**src/rtl/pmem_line_initiator.sv**
```systemverilog
// L1 miss-path initiator: optional victim writeback, then line fill.
// Define PMEM_INIT_TIMEOUT_EN for a per-phase timeout and sticky err flag.
module pmem_line_initiator #(
    parameter int ADDR_W      = 16,
    parameter int LINE_W      = 256,
    parameter int OFFSET_W    = 5,
    parameter int TIMEOUT_CYC = 1023
) (
    input  logic              clk,
    input  logic              rst_n,
    input  logic              req_valid,
    output logic              req_ready,
    input  logic [ADDR_W-1:0] req_addr,
    input  logic              req_dirty,
    input  logic [ADDR_W-1:0] req_wb_addr,
    input  logic [LINE_W-1:0] req_wb_data,
    output logic              done,
    output logic [LINE_W-1:0] fill_data,
`ifdef PMEM_INIT_TIMEOUT_EN
    output logic              err,
`endif
    output logic              pmem_read,
    output logic              pmem_write,
    output logic [ADDR_W-1:0] pmem_address,
    output logic [LINE_W-1:0] pmem_wdata,
    input  logic              pmem_resp,
    input  logic [LINE_W-1:0] pmem_rdata
);

    typedef enum logic [2:0] {
        IDLE,
        WB,
        GAP,
        FILL,
        DONE
    } state_t;

    localparam logic [ADDR_W-1:0] LINE_MASK =
        {{(ADDR_W-OFFSET_W){1'b1}}, {OFFSET_W{1'b0}}};

    state_t            state_q;
    state_t            state_d;
    logic [ADDR_W-1:0] fill_addr_q;
    logic [ADDR_W-1:0] wb_addr_q;
    logic [LINE_W-1:0] wb_data_q;
    logic [LINE_W-1:0] fill_q;
    logic              accept;
    logic              in_phase;
    logic              timeout;

    assign accept     = req_valid & req_ready;
    assign in_phase   = (state_q == WB) || (state_q == FILL);
    assign pmem_wdata = wb_data_q;
    assign fill_data  = fill_q;

`ifdef PMEM_INIT_TIMEOUT_EN
    localparam logic [9:0] TO_LAST = 10'(TIMEOUT_CYC - 1);

    logic [9:0] wait_q;
    logic       err_q;

    // A response in the last allowed cycle still wins over the timeout.
    assign timeout = in_phase && !pmem_resp && (wait_q == TO_LAST);
    assign err     = err_q;

    always_ff @(posedge clk) begin
        if (!rst_n) begin
            wait_q <= '0;
            err_q  <= 1'b0;
        end else begin
            if (in_phase && (state_d == state_q))
                wait_q <= wait_q + 10'd1;
            else
                wait_q <= '0;
            if (timeout)
                err_q <= 1'b1;
        end
    end
`else
    assign timeout = 1'b0;
`endif

    always_comb begin
        state_d      = state_q;
        req_ready    = 1'b0;
        done         = 1'b0;
        pmem_read    = 1'b0;
        pmem_write   = 1'b0;
        pmem_address = '0;
        unique case (state_q)
            IDLE: begin
                req_ready = 1'b1;
                if (req_valid)
                    state_d = req_dirty ? WB : FILL;
            end
            WB: begin
                pmem_write   = 1'b1;
                pmem_address = wb_addr_q;
                if (pmem_resp)
                    state_d = GAP;
                else if (timeout)
                    state_d = DONE;
            end
            GAP: state_d = FILL;
            FILL: begin
                pmem_read    = 1'b1;
                pmem_address = fill_addr_q;
                if (pmem_resp || timeout)
                    state_d = DONE;
            end
            DONE: begin
                done    = 1'b1;
                state_d = IDLE;
            end
            default: state_d = IDLE;
        endcase
    end

    always_ff @(posedge clk) begin
        if (!rst_n) begin
            state_q     <= IDLE;
            fill_addr_q <= '0;
            wb_addr_q   <= '0;
            wb_data_q   <= '0;
            fill_q      <= '0;
        end else begin
            state_q <= state_d;
            if (accept) begin
                fill_addr_q <= req_addr & LINE_MASK;
                wb_addr_q   <= req_wb_addr & LINE_MASK;
                wb_data_q   <= req_wb_data;
            end
            if ((state_q == FILL) && pmem_resp)
                fill_q <= pmem_rdata;
            else if (timeout)
                fill_q <= '0;
        end
    end

endmodule

```
**config.mk**
```make
export PLATFORM = asap7
export DESIGN_NAME = pmem_line_initiator
export DESIGN_NICKNAME = d
export VERILOG_FILES = /design/src/rtl/pmem_line_initiator.sv
export SDC_FILE = /design/constraint.sdc
export NUM_CORES = 1
export LEC_CHECK = 0
export ABC_AREA = 1
export BUFFER_PORTS_ARGS = -buffer_cell BUFx2_ASAP7_75t_R
export CORE_AREA = 1.5 1.5 35.9 36.1
export CORNER = TC
export DETAILED_ROUTE_END_ITERATION = 10
export DIE_AREA = 0 0 37.4 37.6
export SKIP_CTS_REPAIR_TIMING = 1
export SLEW_MARGIN = 0
export SYNTH_ARGS = -nofsm -noshare
export SYNTH_HDL_FRONTEND = slang
export SYNTH_SLANG_ARGS = --single-unit
```
**constraint.sdc**
```tcl
# times in ps, capacitances in fF
create_clock -name clk -period 270 [get_ports clk]
set_input_delay 13.5 -clock clk [delete_from_list [all_inputs] [get_ports clk]]
set_output_delay 13.5 -clock clk [all_outputs]
set_load 5 [all_outputs]
```
==> impl_table.tex, run 1 <==
\begin{tabular}{lr}
\hline
Metric & Value \\
\hline
\multicolumn{2}{l}{\textbf{Clocking}} \\
\quad Insertion delay of the later-clocked pin in the worst-skew pair & roughly 110 ps \\
\quad Clock edge transition at the registers on the reported setup and hold paths & 18 ps \\
\quad Number of CTS-inserted buffers & 31 \\
\quad Clock H-tree levels & 1 \\
\quad Total number of clock tree sinks & 537 \\
\quad Maximum count of clock buffers along a single path & 3 \\
\quad Clock root buffer master & BUFx8\_ASAP7\_75t\_R \\
\quad Clock tree from TritonCTS & done \\
\multicolumn{2}{l}{\textbf{Drt}} \\
\quad Top layer reached by signal wires & M6 \\
\quad Post-detailed-routing wire length & 11,560 microns \\
\quad DRC violation count after routing & 0 \\
\quad Detailed-route vias per instance & 5.974 \\
\quad Post-route ant nets & 0 \\
\quad Routed length on M4 & 1899 microns \\
\quad Total M3 wirelength after detailed routing & roughly 4700 microns \\
\quad Wl on M2 & between 3000 and 4000 microns \\
\quad Number of vias in the routed layout & 30,740 \\
\quad Number of iterations in the first detailed-routing pass & 4 \\
\quad Routed wire per std cell & about 2.2 microns \\
\quad Detailed Route Iter0 Violations & 470 \\
\multicolumn{2}{l}{\textbf{STA}} \\
\quad Headroom to the max-slew limit & 49.39\% \\
\quad Slew at the pin with the worst max-slew slack & about 160 ps \\
\quad Minimum clock period & approximately 300 ps \\
\quad Final critical-path setup slack & -29.06 ps \\
\quad Maximum clock skew at final layout & roughly 9 ps \\
\quad Unrepaired setup endpoints after global routing & yes \\
\quad Worst Hold Slack & -75.31 ps \\
\quad Final hold viol count & between 500 and 600 \\
\quad Post-route setup TNS & -2767 ps \\
\quad Max-slew violation total from the final report & 0 \\
\quad Maximum achievable frequency & about 3300 MHz \\
\quad Setup violators final & $\sim$250 \\
\quad Final worst-path cycle share & 110.8\% \\
\multicolumn{2}{l}{\textbf{Finish}} \\
\quad Count of filler cells inserted in the layout & approximately 5,700 \\
\quad Final-stage net count & between 5,000 and 6,000 \\
\quad \# diodes & 0 \\
\quad Proportion of layout cells with a drive suffix above 1 & between 40\% and 50\% \\
\quad Area growth from synthesis to layout & 49.24\% \\
\multicolumn{2}{l}{\textbf{GRT}} \\
\quad GR Util All Layers & 8.720\% \\
\quad GR Overflow Total & 0 \\
\quad Number of global-route vias before repair & about 24,000 \\
\quad Maximum number of pins on one net before global-route repair & a little under 60 \\
\quad Wire length of the first global-routing pass & $\sim$15,000 microns \\
\multicolumn{2}{l}{\textbf{Worst setup path}} \\
\quad CP startpoint kind & flip-flop \\
\quad Launch instance of the worst register-to-register path & state\_q[0]\$\_SDFFE\_PN0P\_ \\
\quad Critical path class & flip-flop to output port \\
\quad Cell Chain, Critical Path & INVx2, BUFx6f, AND3x4, AO22x2, BUFx6f \\
\quad Number of stages on the worst setup path & 5 \\
\quad Delay-heaviest family, CP & flip-flops \\
\quad Number of cell instances on the worst register-to-register path & 9 \\
\quad Worst Path Required & between 200 and 300 ps \\
\quad Crit-path max FO & 6 \\
\quad Critical path arrival & 286 ps \\
\quad Endpoint of the lowest-slack register-to-register path & fill\_data[246]\$\_SDFFE\_PN0P\_ \\
\quad CP Capture Point & pmem\_address[6] \\
\quad Crit-path most repeated cell & BUFx6f\_ASAP7\_75t\_R \\
\quad Type of destination of the critical path & output port \\
\quad Launch point of the worst path & state\_q[0]\$\_SDFFE\_PN0P\_ \\
\quad Crit path max-delay cell type & DFFHQNx1\_ASAP7\_75t\_R \\
\quad Largest stage delay on the critical path & about 59 ps \\
\quad Number of buffer and inverter stages on the critical path & 3 \\
\quad Slack of the worst reg-to-reg path & -23 ps \\
\multicolumn{2}{l}{\textbf{Status}} \\
\quad Violations in the final reports & negative hold slack, negative setup slack \\
\quad Outcome & finished, violations left \\
\multicolumn{2}{l}{\textbf{Synthesis}} \\
\quad Yosys top cell area share & between 40 and 50\% \\
\quad Ranking of synthesized cells by area & DFFHQNx1\_ASAP7\_75t\_R (45\%), OAI21x1\_ASAP7\_75t\_R (18\%), INVx1\_ASAP7\_75t\_R (10\%) \\
\quad Area leader, netlist & DFFHQNx1\_ASAP7\_75t\_R \\
\quad Number of library cell types mapped by synthesis & 21 \\
\quad Cell area after synthesis & $\sim$350 sq um \\
\quad Mean Syn Cell Area & between 0.1 and 0.15 sq um \\
\quad Number of warnings printed during yosys synthesis & 1 \\
\quad Number of synthesized register bits & roughly 540 \\
\quad Fraction of the yosys area taken by sequential cells & 44.52\% \\
\quad Synthesized netlist cell count & between 2,000 and 3,000 \\
\multicolumn{2}{l}{\textbf{Floorplan}} \\
\quad Placeable Area & approximately 1200 sq um \\
\quad Row Count & $\sim$130 \\
\quad Effective utilization at floorplan & 29.87\% \\
\quad Die width & 37.40 microns \\
\quad Overall die area & 1406 sq um \\
\quad Height of the die & roughly 38 microns \\
\quad I/O pin total & around 1,100 \\
\multicolumn{2}{l}{\textbf{Power}} \\
\quad Max IR drop VDD & between 5000 and 6000 uV \\
\quad Total design power & roughly 6.7 mW \\
\quad Pwr/cell area & about 13,000 nW/um\^{}2 \\
\quad LEAKAGE & between 500 and 600 nW \\
\multicolumn{2}{l}{\textbf{Placement}} \\
\quad Placed wire-length estimate & about 8900 microns \\
\quad Final estimated routing congestion in global placement & 0.5941 \\
\quad Number of buffers inserted by port buffering & 1,065 \\
\multicolumn{2}{l}{\textbf{Run}} \\
\quad Number of max-cap violations & 0 \\
\multicolumn{2}{l}{\textbf{Min path}} \\
\quad Worst hold-check path type & primary input to flip-flop \\
\hline
\end{tabular}
Yosys cell counts:
cell type	instances
INVx2_ASAP7_75t_R	1
BUFx4_ASAP7_75t_R	2
DFFHQNx1_ASAP7_75t_R	537
BUFx5_ASAP7_75t_R	2
AND3x1_ASAP7_75t_R	3
BUFx3_ASAP7_75t_R	73
AO22x1_ASAP7_75t_R	11
BUFx6f_ASAP7_75t_R	11
NAND2x1_ASAP7_75t_R	1
NAND2x2_ASAP7_75t_R	1
AND2x2_ASAP7_75t_R	257
NAND3x1_ASAP7_75t_R	2
BUFx4f_ASAP7_75t_R	15
NOR2x1_ASAP7_75t_R	260
OAI21x1_ASAP7_75t_R	537
BUFx2_ASAP7_75t_R	84
TIELOx1_ASAP7_75t_R	1
AOI21x1_ASAP7_75t_R	279
AND3x4_ASAP7_75t_R	1
INVx1_ASAP7_75t_R	818
AO21x1_ASAP7_75t_R	1
per-stage QoR:
stage                     instances  setup WS [ps]  util, %  instance area, sq um
after detailed placement       4176         0.1888    36.84                 433.8
after global routing           5146         -45.43    44.57                 524.9
after global placement         4176          3.299    36.84                 433.8
final                          5146         -29.06    44.57                 524.9
after CTS                      4233         -92.35    37.99                 447.3
after floorplan                2901          28.53        -                 351.9
sequential cells by signal (all words and copies together) (netlist names):
register / flops
fill_addr_q: 11
fill_data: 256
pmem_wdata: 256
state_q: 3
wb_addr_q: 11
metal layers:
layer | global-route usage, % | up-vias
M7 | 0 | -
M6 | 0 | 0
M5 | 4.762 | 12
M4 | 6.559 | 626
M3 | 13.95 | 2119
M2 | 18.47 | 15620
M1 | - | 12360
worst min-delay path: stages:
cell and delay [ps]:
BUFx2_ASAP7_75t_R 16, OAI21x1_ASAP7_75t_R 11, NOR2x1_ASAP7_75t_R 9
power by group:
part	switching [mW]	internal (mW)	total (mW)
Clock	0.875	0.983	1.86
Sequential	0.0749	2.70	2.77
Combinational	1.24	0.871	2.11
kinds of logic (layout without fill, tap and decap cells):
| family | count (synthesis) | count (layout) | synth area share, % |
|---|---|---|---|
| buffers and inverters | 1006 | 2932 | 14.82 |
| AOI/OAI and AO/OA | 828 | 828 | 27.50 |
| DFF | 537 | 537 | 44.52 |
| and+or+nand+nor | 525 | 526 | 13.15 |
| other | 1 | 5 | 0.01244 |
placed cells by master (no fill, tap or decap), types with 4 or more instances in the layout:
| master | Yosys | routed |
|---|---|---|
| BUFx10_ASAP7_75t_R | 0 | 16 |
| BUFx8_ASAP7_75t_R | 0 | 4 |
| BUFx2_ASAP7_75t_R | 84 | 1917 |
| AND2x2_ASAP7_75t_R | 257 | 218 |
| INVx1_ASAP7_75t_R | 818 | 816 |
| AND2x4_ASAP7_75t_R | 0 | 39 |
| NOR2x1_ASAP7_75t_R | 260 | 259 |
| BUFx3_ASAP7_75t_R | 73 | 47 |
| BUFx12f_ASAP7_75t_R | 0 | 31 |
| BUFx16f_ASAP7_75t_R | 0 | 33 |
| BUFx6f_ASAP7_75t_R | 11 | 51 |
| BUFx4f_ASAP7_75t_R | 15 | 4 |
| BUFx24_ASAP7_75t_R | 0 | 4 |
| AOI21x1_ASAP7_75t_R | 279 | 279 |
| OAI21x1_ASAP7_75t_R | 537 | 537 |
| AO22x1_ASAP7_75t_R | 11 | 9 |
| DFFHQNx1_ASAP7_75t_R | 537 | 537 |
| TIELOx1_ASAP7_75t_R | 1 | 5 |
worst min path at each step:
stage                     startpoint                      endpoint  slack (ps)  cells past startpoint
floorplan               req_addr[15]  fill_addr_q[15]$_SDFFE_PN0P_          18                      2
CTS                 req_wb_data[132]  pmem_wdata[132]$_SDFFE_PN0P_         -97                      3
global placement    req_wb_data[180]  pmem_wdata[180]$_SDFFE_PN0P_          36                      3
global route        req_wb_data[151]  pmem_wdata[151]$_SDFFE_PN0P_         -82                      3
detailed placement    req_wb_data[4]    pmem_wdata[4]$_SDFFE_PN0P_          36                      3
finish               pmem_rdata[250]   fill_data[250]$_SDFFE_PN0P_         -75                      3
final cells by class:
class | instances | area, sq um | area share [%]
Clock inverter | 5 | 0.9040 | 0.1722
Inverter | 819 | 35.87 | 6.833
Multi-Input combinational cell | 1354 | 145.8 | 27.77
Tie cell | 5 | 0.2187 | 0.04166
Tap cell | 318 | 9.273 | 1.767
Timing Repair Buffer | 2056 | 163.7 | 31.19
Clock buffer | 52 | 12.60 | 2.400
Sequential cell | 537 | 156.6 | 29.83
Power figures use the tool's default switching activity.
==> run 2: changes to the inputs <==
--- a/config.mk
+++ b/config.mk
@@ -11,6 +11,7 @@
 export CORNER = TC
 export DETAILED_ROUTE_END_ITERATION = 10
 export DIE_AREA = 0 0 37.4 37.6
+export SETUP_SLACK_MARGIN = 2.0
 export SKIP_CTS_REPAIR_TIMING = 1
 export SLEW_MARGIN = 0
 export SYNTH_ARGS = -nofsm -noshare
==> run 2 against run 1 <==
  * Wire length shrank 0.43%
  * Global-route usage is the same
  * Power shrank 0.16%
  * The flow still finishes with violations (negative hold slack, negative setup slack)
  * Die area is the same
  * Hold slack lost 0.11 ps
  * Clock power is essentially flat
  * Core utilization shrank 0.21 points
  * Critical endpoint unchanged
  * Via count is essentially flat
==> impl_table.tex, run 2 (synthesis gave the netlist of run 1 again) <==
\begin{tabular}{lr}
\hline
Metric & Value \\
\hline
\multicolumn{2}{l}{\textbf{Status}} \\
\quad Outcome & finished, violations left \\
\quad Violations in the final reports & negative hold slack, negative setup slack \\
\multicolumn{2}{l}{\textbf{STA}} \\
\quad Worst Hold Slack & -75.42 ps \\
\quad Final worst-path cycle share & 110.7\% \\
\quad Maximum clock skew at final layout & slightly above 9 ps \\
\quad Unrepaired setup endpoints after global routing & yes \\
\quad Minimum clock period & 298.8 ps \\
\quad Headroom to the max-slew limit & between 40\% and 50\% \\
\quad Max-slew violation total from the final report & 0 \\
\quad Slew at the pin with the worst max-slew slack & between 150 and 200 ps \\
\quad Final critical-path setup slack & -28.82 ps \\
\quad Final hold viol count & about 540 \\
\quad Maximum achievable frequency & about 3300 MHz \\
\quad Setup violators final & between 200 and 250 \\
\multicolumn{2}{l}{\textbf{GRT}} \\
\quad GR Util All Layers & 8.720\% \\
\quad Wire length of the first global-routing pass & 15,000 microns \\
\quad Maximum number of pins on one net before global-route repair & 58 \\
\quad Number of global-route vias before repair & roughly 24,000 \\
\quad GR Overflow Total & 0 \\
\multicolumn{2}{l}{\textbf{Worst setup path}} \\
\quad Number of cell instances on the worst register-to-register path & 8 \\
\quad Cell Chain, Critical Path & INVx2, BUFx6f, AND3x4, AO22x2, BUFx6f \\
\quad Number of stages on the worst setup path & 5 \\
\quad Endpoint of the lowest-slack register-to-register path & fill\_data[249]\$\_SDFFE\_PN0P\_ \\
\quad Delay-heaviest family, CP & flip-flops \\
\quad Number of buffer and inverter stages on the critical path & 3 \\
\quad Crit-path max FO & 6 \\
\quad Slack of the worst reg-to-reg path & -20 ps \\
\quad Launch instance of the worst register-to-register path & state\_q[0]\$\_SDFFE\_PN0P\_ \\
\quad Largest stage delay on the critical path & approximately 59 ps \\
\quad CP startpoint kind & flip-flop \\
\quad Crit-path most repeated cell & BUFx6f\_ASAP7\_75t\_R \\
\quad Type of destination of the critical path & output port \\
\quad Critical path class & flip-flop to output port \\
\quad Critical path arrival & around 290 ps \\
\quad Worst Path Required & approximately 260 ps \\
\quad Crit path max-delay cell type & DFFHQNx1\_ASAP7\_75t\_R \\
\multicolumn{2}{l}{\textbf{Clocking}} \\
\quad Maximum count of clock buffers along a single path & 3 \\
\quad Clock H-tree levels & 1 \\
\quad Clock root buffer master & BUFx8\_ASAP7\_75t\_R \\
\quad Clock tree from TritonCTS & done \\
\quad Insertion delay of the later-clocked pin in the worst-skew pair & roughly 110 ps \\
\quad Clock edge transition at the registers on the reported setup and hold paths & 18 ps \\
\quad Total number of clock tree sinks & 537 \\
\quad Number of CTS-inserted buffers & 31 \\
\multicolumn{2}{l}{\textbf{Floorplan}} \\
\quad I/O pin total & 1,081 \\
\quad Placeable Area & $\sim$1200 sq um \\
\quad Effective utilization at floorplan & 29.87\% \\
\quad Row Count & roughly 130 \\
\quad Die width & about 37 microns \\
\quad Overall die area & roughly 1400 sq um \\
\quad Height of the die & roughly 38 microns \\
\multicolumn{2}{l}{\textbf{Drt}} \\
\quad Number of vias in the routed layout & 30,740 \\
\quad Post-detailed-routing wire length & approximately 12,000 microns \\
\quad Detailed-route vias per instance & between 5 and 6 \\
\quad DRC violation count after routing & 0 \\
\quad Post-route ant nets & 0 \\
\quad Detailed Route Iter0 Violations & 481 \\
\quad Number of iterations in the first detailed-routing pass & 4 \\
\quad Routed wire per std cell & 2.240 microns \\
\multicolumn{2}{l}{\textbf{Finish}} \\
\quad Post-layout instance area & 522.4 sq um \\
\quad Proportion of layout cells with a drive suffix above 1 & about half \\
\quad Area growth from synthesis to layout & 48.54\% \\
\quad Area of combinational cells with multiple inputs & around 150 sq um \\
\quad \# diodes & 0 \\
\quad Final-stage net count & $\sim$5,300 \\
\quad Sequential cell area in the final layout & $\sim$160 sq um \\
\quad Leading cell type in the layout, fill and taps excluded & BUFx2\_ASAP7\_75t\_R \\
\quad Most frequent cells in the layout & BUFx2\_ASAP7\_75t\_R (1,917), INVx1\_ASAP7\_75t\_R (816), OAI21x1\_ASAP7\_75t\_R (537), DFFHQNx1\_ASAP7\_75t\_R (537), AOI21x1\_ASAP7\_75t\_R (279) \\
\quad Count of filler cells inserted in the layout & between 5,000 and 6,000 \\
\multicolumn{2}{l}{\textbf{Min path}} \\
\quad Worst hold-check path type & primary input to flip-flop \\
\quad Launch point of the worst hold path & req\_wb\_data[242] \\
\quad Min-Delay Endpoint & pmem\_wdata[242]\$\_SDFFE\_PN0P\_ \\
\quad Worst hold stages & 3 \\
\multicolumn{2}{l}{\textbf{Power}} \\
\quad Max IR drop VDD & 5787 uV \\
\quad Pwr/cell area & between 10,000 and 15,000 nW/um\^{}2 \\
\quad LEAKAGE & slightly below 500 nW \\
\multicolumn{2}{l}{\textbf{Run}} \\
\quad Number of max-cap violations & 0 \\
\multicolumn{2}{l}{\textbf{Placement}} \\
\quad Placed wire-length estimate & roughly 8900 microns \\
\quad Final estimated routing congestion in global placement & roughly 0.59 \\
\quad Number of buffers inserted by port buffering & 1,065 \\
\quad Placed Area & around 430 sq um \\
\hline
\end{tabular}
-- run 2: cell count changes in the layout (fill, tap and decap cells not counted), sizes merged --
cell / change
BUF: -9
-- run 2: worst max path at each step --
| stage | slack, ps | from | to |
|---|---|---|---|
| after detailed placement | 0.2 | state_q[0]$_SDFFE_PN0P_ | fill_data[65]$_SDFFE_PN0P_ |
| after floorplan | 29 | state_q[0]$_SDFFE_PN0P_ | fill_data[253]$_SDFFE_PN0P_ |
| after CTS | -92 | state_q[2]$_SDFFE_PN0P_ | pmem_address[6] |
| after global routing | -45 | state_q[0]$_SDFFE_PN0P_ | pmem_address[6] |
| final | -29 | state_q[0]$_SDFFE_PN0P_ | pmem_address[6] |
| after global placement | 3 | state_q[0]$_SDFFE_PN0P_ | fill_data[44]$_SDFFE_PN0P_ |
-- run 2: tightest hold or removal path, delay by kind of cell --
kind                   cells  cell delay (ps)
AOI/OAI and AO/OA          1                9
buffers and inverters      2               27
-- run 2: power breakdown --
part / leakage, nW / total, mW / switching (mW) / internal [mW]
Combinational: 357 / 2.10 / 1.24 / 0.862
Clock: 20.2 / 1.86 / 0.877 / 0.983
Sequential: 120 / 2.77 / 0.0745 / 2.70
-- run 2: final cells by class --
type | count | area share (%)
Multi-Input combinational cell | 1354 | 27.80
Tap cell | 318 | 1.775
Clock buffer | 52 | 2.411
Tie cell | 5 | 0.04186
Clock inverter | 5 | 0.1730
Inverter | 819 | 6.865
Sequential cell | 537 | 29.97
Timing Repair Buffer | 2047 | 30.96
-- run 2: metal layers --
| layer | vias to the layer above | wire [microns] | track usage [%] |
|---|---|---|---|
| M7 | - | 0 | 0 |
| M2 | 15620 | 3961 | 18.47 |
| M6 | 0 | 1 | 0 |
| M3 | 2134 | 4699 | 13.95 |
| M5 | 6 | 949 | 4.762 |
| M4 | 636 | 1896 | 6.559 |
| M1 | 12340 | - | - |
-- run 2: through the flow --
step                setup TNS (ps)  util, %  total power [mW]  setup WS [ps]  cells
floorplan                        0        -             4.156          28.53   2901
CTS                         -994.7    37.99             6.474         -92.35   4233
global placement                 0    36.84             4.666          3.299   4176
global route                 -6455    44.36             6.912         -45.43   5137
finish                       -2402    44.36             6.730         -28.82   5137
detailed placement               0    36.84             4.672         0.1888   4176
==> run 3: changes to the inputs <==
--- a/config.mk
+++ b/config.mk
@@ -5,12 +5,11 @@
 export SDC_FILE = /design/constraint.sdc
 export NUM_CORES = 1
 export LEC_CHECK = 0
-export ABC_AREA = 1
 export BUFFER_PORTS_ARGS = -buffer_cell BUFx2_ASAP7_75t_R
-export CORE_AREA = 1.5 1.5 35.9 36.1
+export CORE_AREA = 1.5 1.5 35.8 36
 export CORNER = TC
 export DETAILED_ROUTE_END_ITERATION = 10
-export DIE_AREA = 0 0 37.4 37.6
+export DIE_AREA = 0 0 37.3 37.5
 export SETUP_SLACK_MARGIN = 2.0
 export SKIP_CTS_REPAIR_TIMING = 1
 export SLEW_MARGIN = 0
==> run 3 against run 2 <==
  * Core utilization down 4.1 points
  * Non-clock buffer count down 133
  * Flip-flop and latch count unchanged
  * The run still ends with negative hold slack, negative setup slack unresolved
  * Worst setup slack worse by 55 ps
  * Largest cell class is now registers
==> impl_table.tex, run 3 <==
\begin{tabular}{lr}
\hline
Metric & Value \\
\hline
\multicolumn{2}{l}{\textbf{Floorplan}} \\
\quad Overall die area & approximately 1400 sq um \\
\quad Row Count & approximately 130 \\
\quad Placeable Area & $\sim$1200 sq um \\
\quad Height of the die & 37.50 microns \\
\quad Effective utilization at floorplan & 27.50\% \\
\quad Die width & roughly 37 microns \\
\quad I/O pin total & $\sim$1,100 \\
\multicolumn{2}{l}{\textbf{Drt}} \\
\quad Post-route ant nets & 0 \\
\quad Post-detailed-routing wire length & between 10,000 and 15,000 microns \\
\quad Detailed Route Iter0 Violations & 688 \\
\quad DRC violation count after routing & 0 \\
\quad Number of vias in the routed layout & between 30,000 and 40,000 \\
\quad Routed wire per std cell & 2.879 microns \\
\quad Detailed-route vias per instance & between 7 and 8 \\
\quad Number of iterations in the first detailed-routing pass & 4 \\
\multicolumn{2}{l}{\textbf{STA}} \\
\quad Unrepaired setup endpoints after global routing & yes \\
\quad Worst Hold Slack & -44.94 ps \\
\quad Max-slew violation total from the final report & 0 \\
\quad Final hold viol count & between 500 and 600 \\
\quad Slew at the pin with the worst max-slew slack & around 190 ps \\
\quad Maximum achievable frequency & about 2800 MHz \\
\quad Post-route setup TNS & -13,829 ps \\
\quad Minimum clock period & approximately 350 ps \\
\quad Final critical-path setup slack & -83.59 ps \\
\quad Maximum clock skew at final layout & 19.49 ps \\
\quad Headroom to the max-slew limit & approximately two fifths \\
\quad Setup violators final & roughly 540 \\
\quad Final worst-path cycle share & 131.0\% \\
\multicolumn{2}{l}{\textbf{Power}} \\
\quad Total design power & around 6.3 mW \\
\quad Cell internal power dissipation & between 4 and 5 mW \\
\quad Psw & 1.827 mW \\
\quad Max IR drop VDD & about 5200 uV \\
\quad Comb pwr share & 26.8\% \\
\quad LEAKAGE & between 400 and 500 nW \\
\quad Seq pwr share & approximately two fifths \\
\quad Pwr/cell area & $\sim$13,000 nW/um\^{}2 \\
\quad Clock network fraction of design power & 31.2\% \\
\quad Proportion of total power due to net switching & $\sim$29\% \\
\multicolumn{2}{l}{\textbf{GRT}} \\
\quad Wire length of the first global-routing pass & between 15,000 and 20,000 microns \\
\quad GR Overflow Total & 0 \\
\quad Maximum number of pins on one net before global-route repair & 89 \\
\quad GR Util All Layers & under 10\% \\
\quad Number of global-route vias before repair & $\sim$24,000 \\
\multicolumn{2}{l}{\textbf{Synthesis}} \\
\quad Number of warnings printed during yosys synthesis & 1 \\
\quad Ranking of synthesized cells by area & DFFHQNx1\_ASAP7\_75t\_R (48\%), OA211x2\_ASAP7\_75t\_R (19\%), OR5x1\_ASAP7\_75t\_R (9.2\%) \\
\quad Post-synth top flop & DFFHQNx1\_ASAP7\_75t\_R \\
\quad Share of flip-flops with an asynchronous set or reset after synthesis & 0\% \\
\quad Number of library cell types mapped by synthesis & 25 \\
\quad Yosys top cell area share & 48.50\% \\
\quad Cell area after synthesis & around 320 sq um \\
\quad Fraction of the yosys area taken by sequential cells & 48.50\% \\
\quad Area leader, netlist & DFFHQNx1\_ASAP7\_75t\_R \\
\quad Most instantiated cells after synthesis & INVx1\_ASAP7\_75t\_R (539), DFFHQNx1\_ASAP7\_75t\_R (537), OA211x2\_ASAP7\_75t\_R (534) \\
\quad Number of synthesized register bits & $\sim$540 \\
\quad Synthesized netlist cell count & roughly 2,400 \\
\quad Count leader, synth & INVx1\_ASAP7\_75t\_R \\
\quad Mean Syn Cell Area & around 0.13 sq um \\
\multicolumn{2}{l}{\textbf{Finish}} \\
\quad \# diodes & 0 \\
\quad Most frequent cells in the layout & BUFx2\_ASAP7\_75t\_R (1,798), INVx1\_ASAP7\_75t\_R (538), DFFHQNx1\_ASAP7\_75t\_R (535), OA211x2\_ASAP7\_75t\_R (534), OR2x2\_ASAP7\_75t\_R (278) \\
\quad Proportion of layout cells with a drive suffix above 1 & between 60\% and 70\% \\
\quad Leading cell type in the layout, fill and taps excluded & BUFx2\_ASAP7\_75t\_R \\
\quad Area of combinational cells with multiple inputs & between 100 and 150 sq um \\
\quad Final-stage net count & 4,678 \\
\quad Final cell utilization of the core & about two fifths \\
\quad Sequential cell area in the final layout & roughly 160 sq um \\
\quad Non-Filler Instances & 4,472 \\
\quad Count of filler cells inserted in the layout & between 5,000 and 6,000 \\
\quad Area growth from synthesis to layout & 46.46\% \\
\multicolumn{2}{l}{\textbf{Worst setup path}} \\
\quad Worst Path Required & around 260 ps \\
\quad Number of cell instances on the worst register-to-register path & 5 \\
\quad CP startpoint kind & flip-flop \\
\quad Crit-path max FO & 12 \\
\quad Critical path class & flip-flop to output port \\
\quad Critical path arrival & 340 ps \\
\quad Type of destination of the critical path & output port \\
\multicolumn{2}{l}{\textbf{Placement}} \\
\quad Cell total after placement & around 3,600 \\
\quad Number of buffers inserted by port buffering & $\sim$1,100 \\
\quad Final estimated routing congestion in global placement & around 0.6 \\
\quad Placed wire-length estimate & 9466 microns \\
\multicolumn{2}{l}{\textbf{Clocking}} \\
\quad Number of CTS-inserted buffers & 31 \\
\quad Clock root buffer master & BUFx8\_ASAP7\_75t\_R \\
\quad Clock H-tree levels & 1 \\
\quad Clock edge transition at the registers on the reported setup and hold paths & about 18 ps \\
\quad Maximum count of clock buffers along a single path & 3 \\
\quad Clock tree from TritonCTS & done \\
\quad Insertion delay of the later-clocked pin in the worst-skew pair & 116 ps \\
\quad Total number of clock tree sinks & around 540 \\
\multicolumn{2}{l}{\textbf{Run}} \\
\quad Number of max-cap violations & 0 \\
\multicolumn{2}{l}{\textbf{Status}} \\
\quad Outcome & finished, violations left \\
\quad Violations in the final reports & negative hold slack, negative setup slack \\
\multicolumn{2}{l}{\textbf{Min path}} \\
\quad Worst hold-check path type & primary input to flip-flop \\
\quad Worst hold stages & 3 \\
\hline
\end{tabular}
-- run 3: cell count changes after synthesis, moves of 253 or more --
cell                 change
AND2x2_ASAP7_75t_R     -253
AOI21x1_ASAP7_75t_R    -279
INVx1_ASAP7_75t_R      -279
NOR2x1_ASAP7_75t_R     -259
OA211x2_ASAP7_75t_R    +534
OAI21x1_ASAP7_75t_R    -537
OR2x2_ASAP7_75t_R      +278
OR5x1_ASAP7_75t_R      +256
-- run 3: critical path, stage by stage, from the launching register on --
cell and delay, ps:
DFFHQNx3_ASAP7_75t_R 80, BUFx16f_ASAP7_75t_R 29, OR3x1_ASAP7_75t_R 29, BUFx6f_ASAP7_75t_R 25, OAI22x1_ASAP7_75t_R 23, BUFx6f_ASAP7_75t_R 24
-- run 3: cells by family (layout without fill, tap and decap cells) --
group                  after synthesis  count (layout)  synth area share, %
AO/OA/AOI/OAI                      549             549                19.92
buffers and inverters              811            2513                14.31
other                                1               5              0.01355
flip-flops                         537             537                48.50
AND/OR/NAND/NOR                    549             550                17.25
-- run 3: stage by stage --
stage | area, sq um | worst slack (ps)
6_report | 472.9 | -83.59
5_1_grt | 472.9 | -104.2
4_1_cts | 413.6 | -144.8
3_5_place_dp | 399.0 | -9.376
3_3_place_gp | 399.0 | -4.950
2_1_floorplan | 323.1 | 30.11
-- run 3: metal layers --
metal	GRT usage (%)	vias up	routed length, microns	part of all wire (%)
M3	16.18	2825	5392	42
M7	0	-	0	0
M5	5.457	6	989	7.7
M4	7.841	634	2309	18
M2	19.85	16350	4184	32
M1	-	11780	-	-
M6	0	0	0	0
-- run 3: cell type report --
class | count | share of cell area [%]
Tap cell | 318 | 1.961
Tie cell | 5 | 0.04625
Clock inverter | 9 | 0.2497
Inverter | 541 | 5.035
Clock buffer | 49 | 2.846
Timing Repair Buffer | 1914 | 31.30
Multi-Input combinational cell | 1099 | 25.43
Sequential cell | 537 | 33.13
-- run 3: worst paths after layout --
kind                                 end                   startpoint  slack, ps
min reg2reg  fill_data[102]$_SDFFE_PN0P_  fill_data[102]$_SDFFE_PN0P_         75
min          fill_data[212]$_SDFFE_PN0P_              pmem_rdata[212]        -45
max                     pmem_address[12]      state_q[0]$_SDFFE_PN0P_        -84
max reg2reg  fill_data[186]$_SDFFE_PN0P_      state_q[0]$_SDFFE_PN0P_        -55
-- run 3: power by group through the flow --
stage,clock (mW),sequential (mW),combinational (mW)
final,1.98,2.66,1.70
after floorplan,0,2.74,1.06
after detailed placement,0,2.75,1.46
after CTS,1.99,2.66,1.47
after global placement,0,2.75,1.46
after global routing,2.06,2.66,1.76
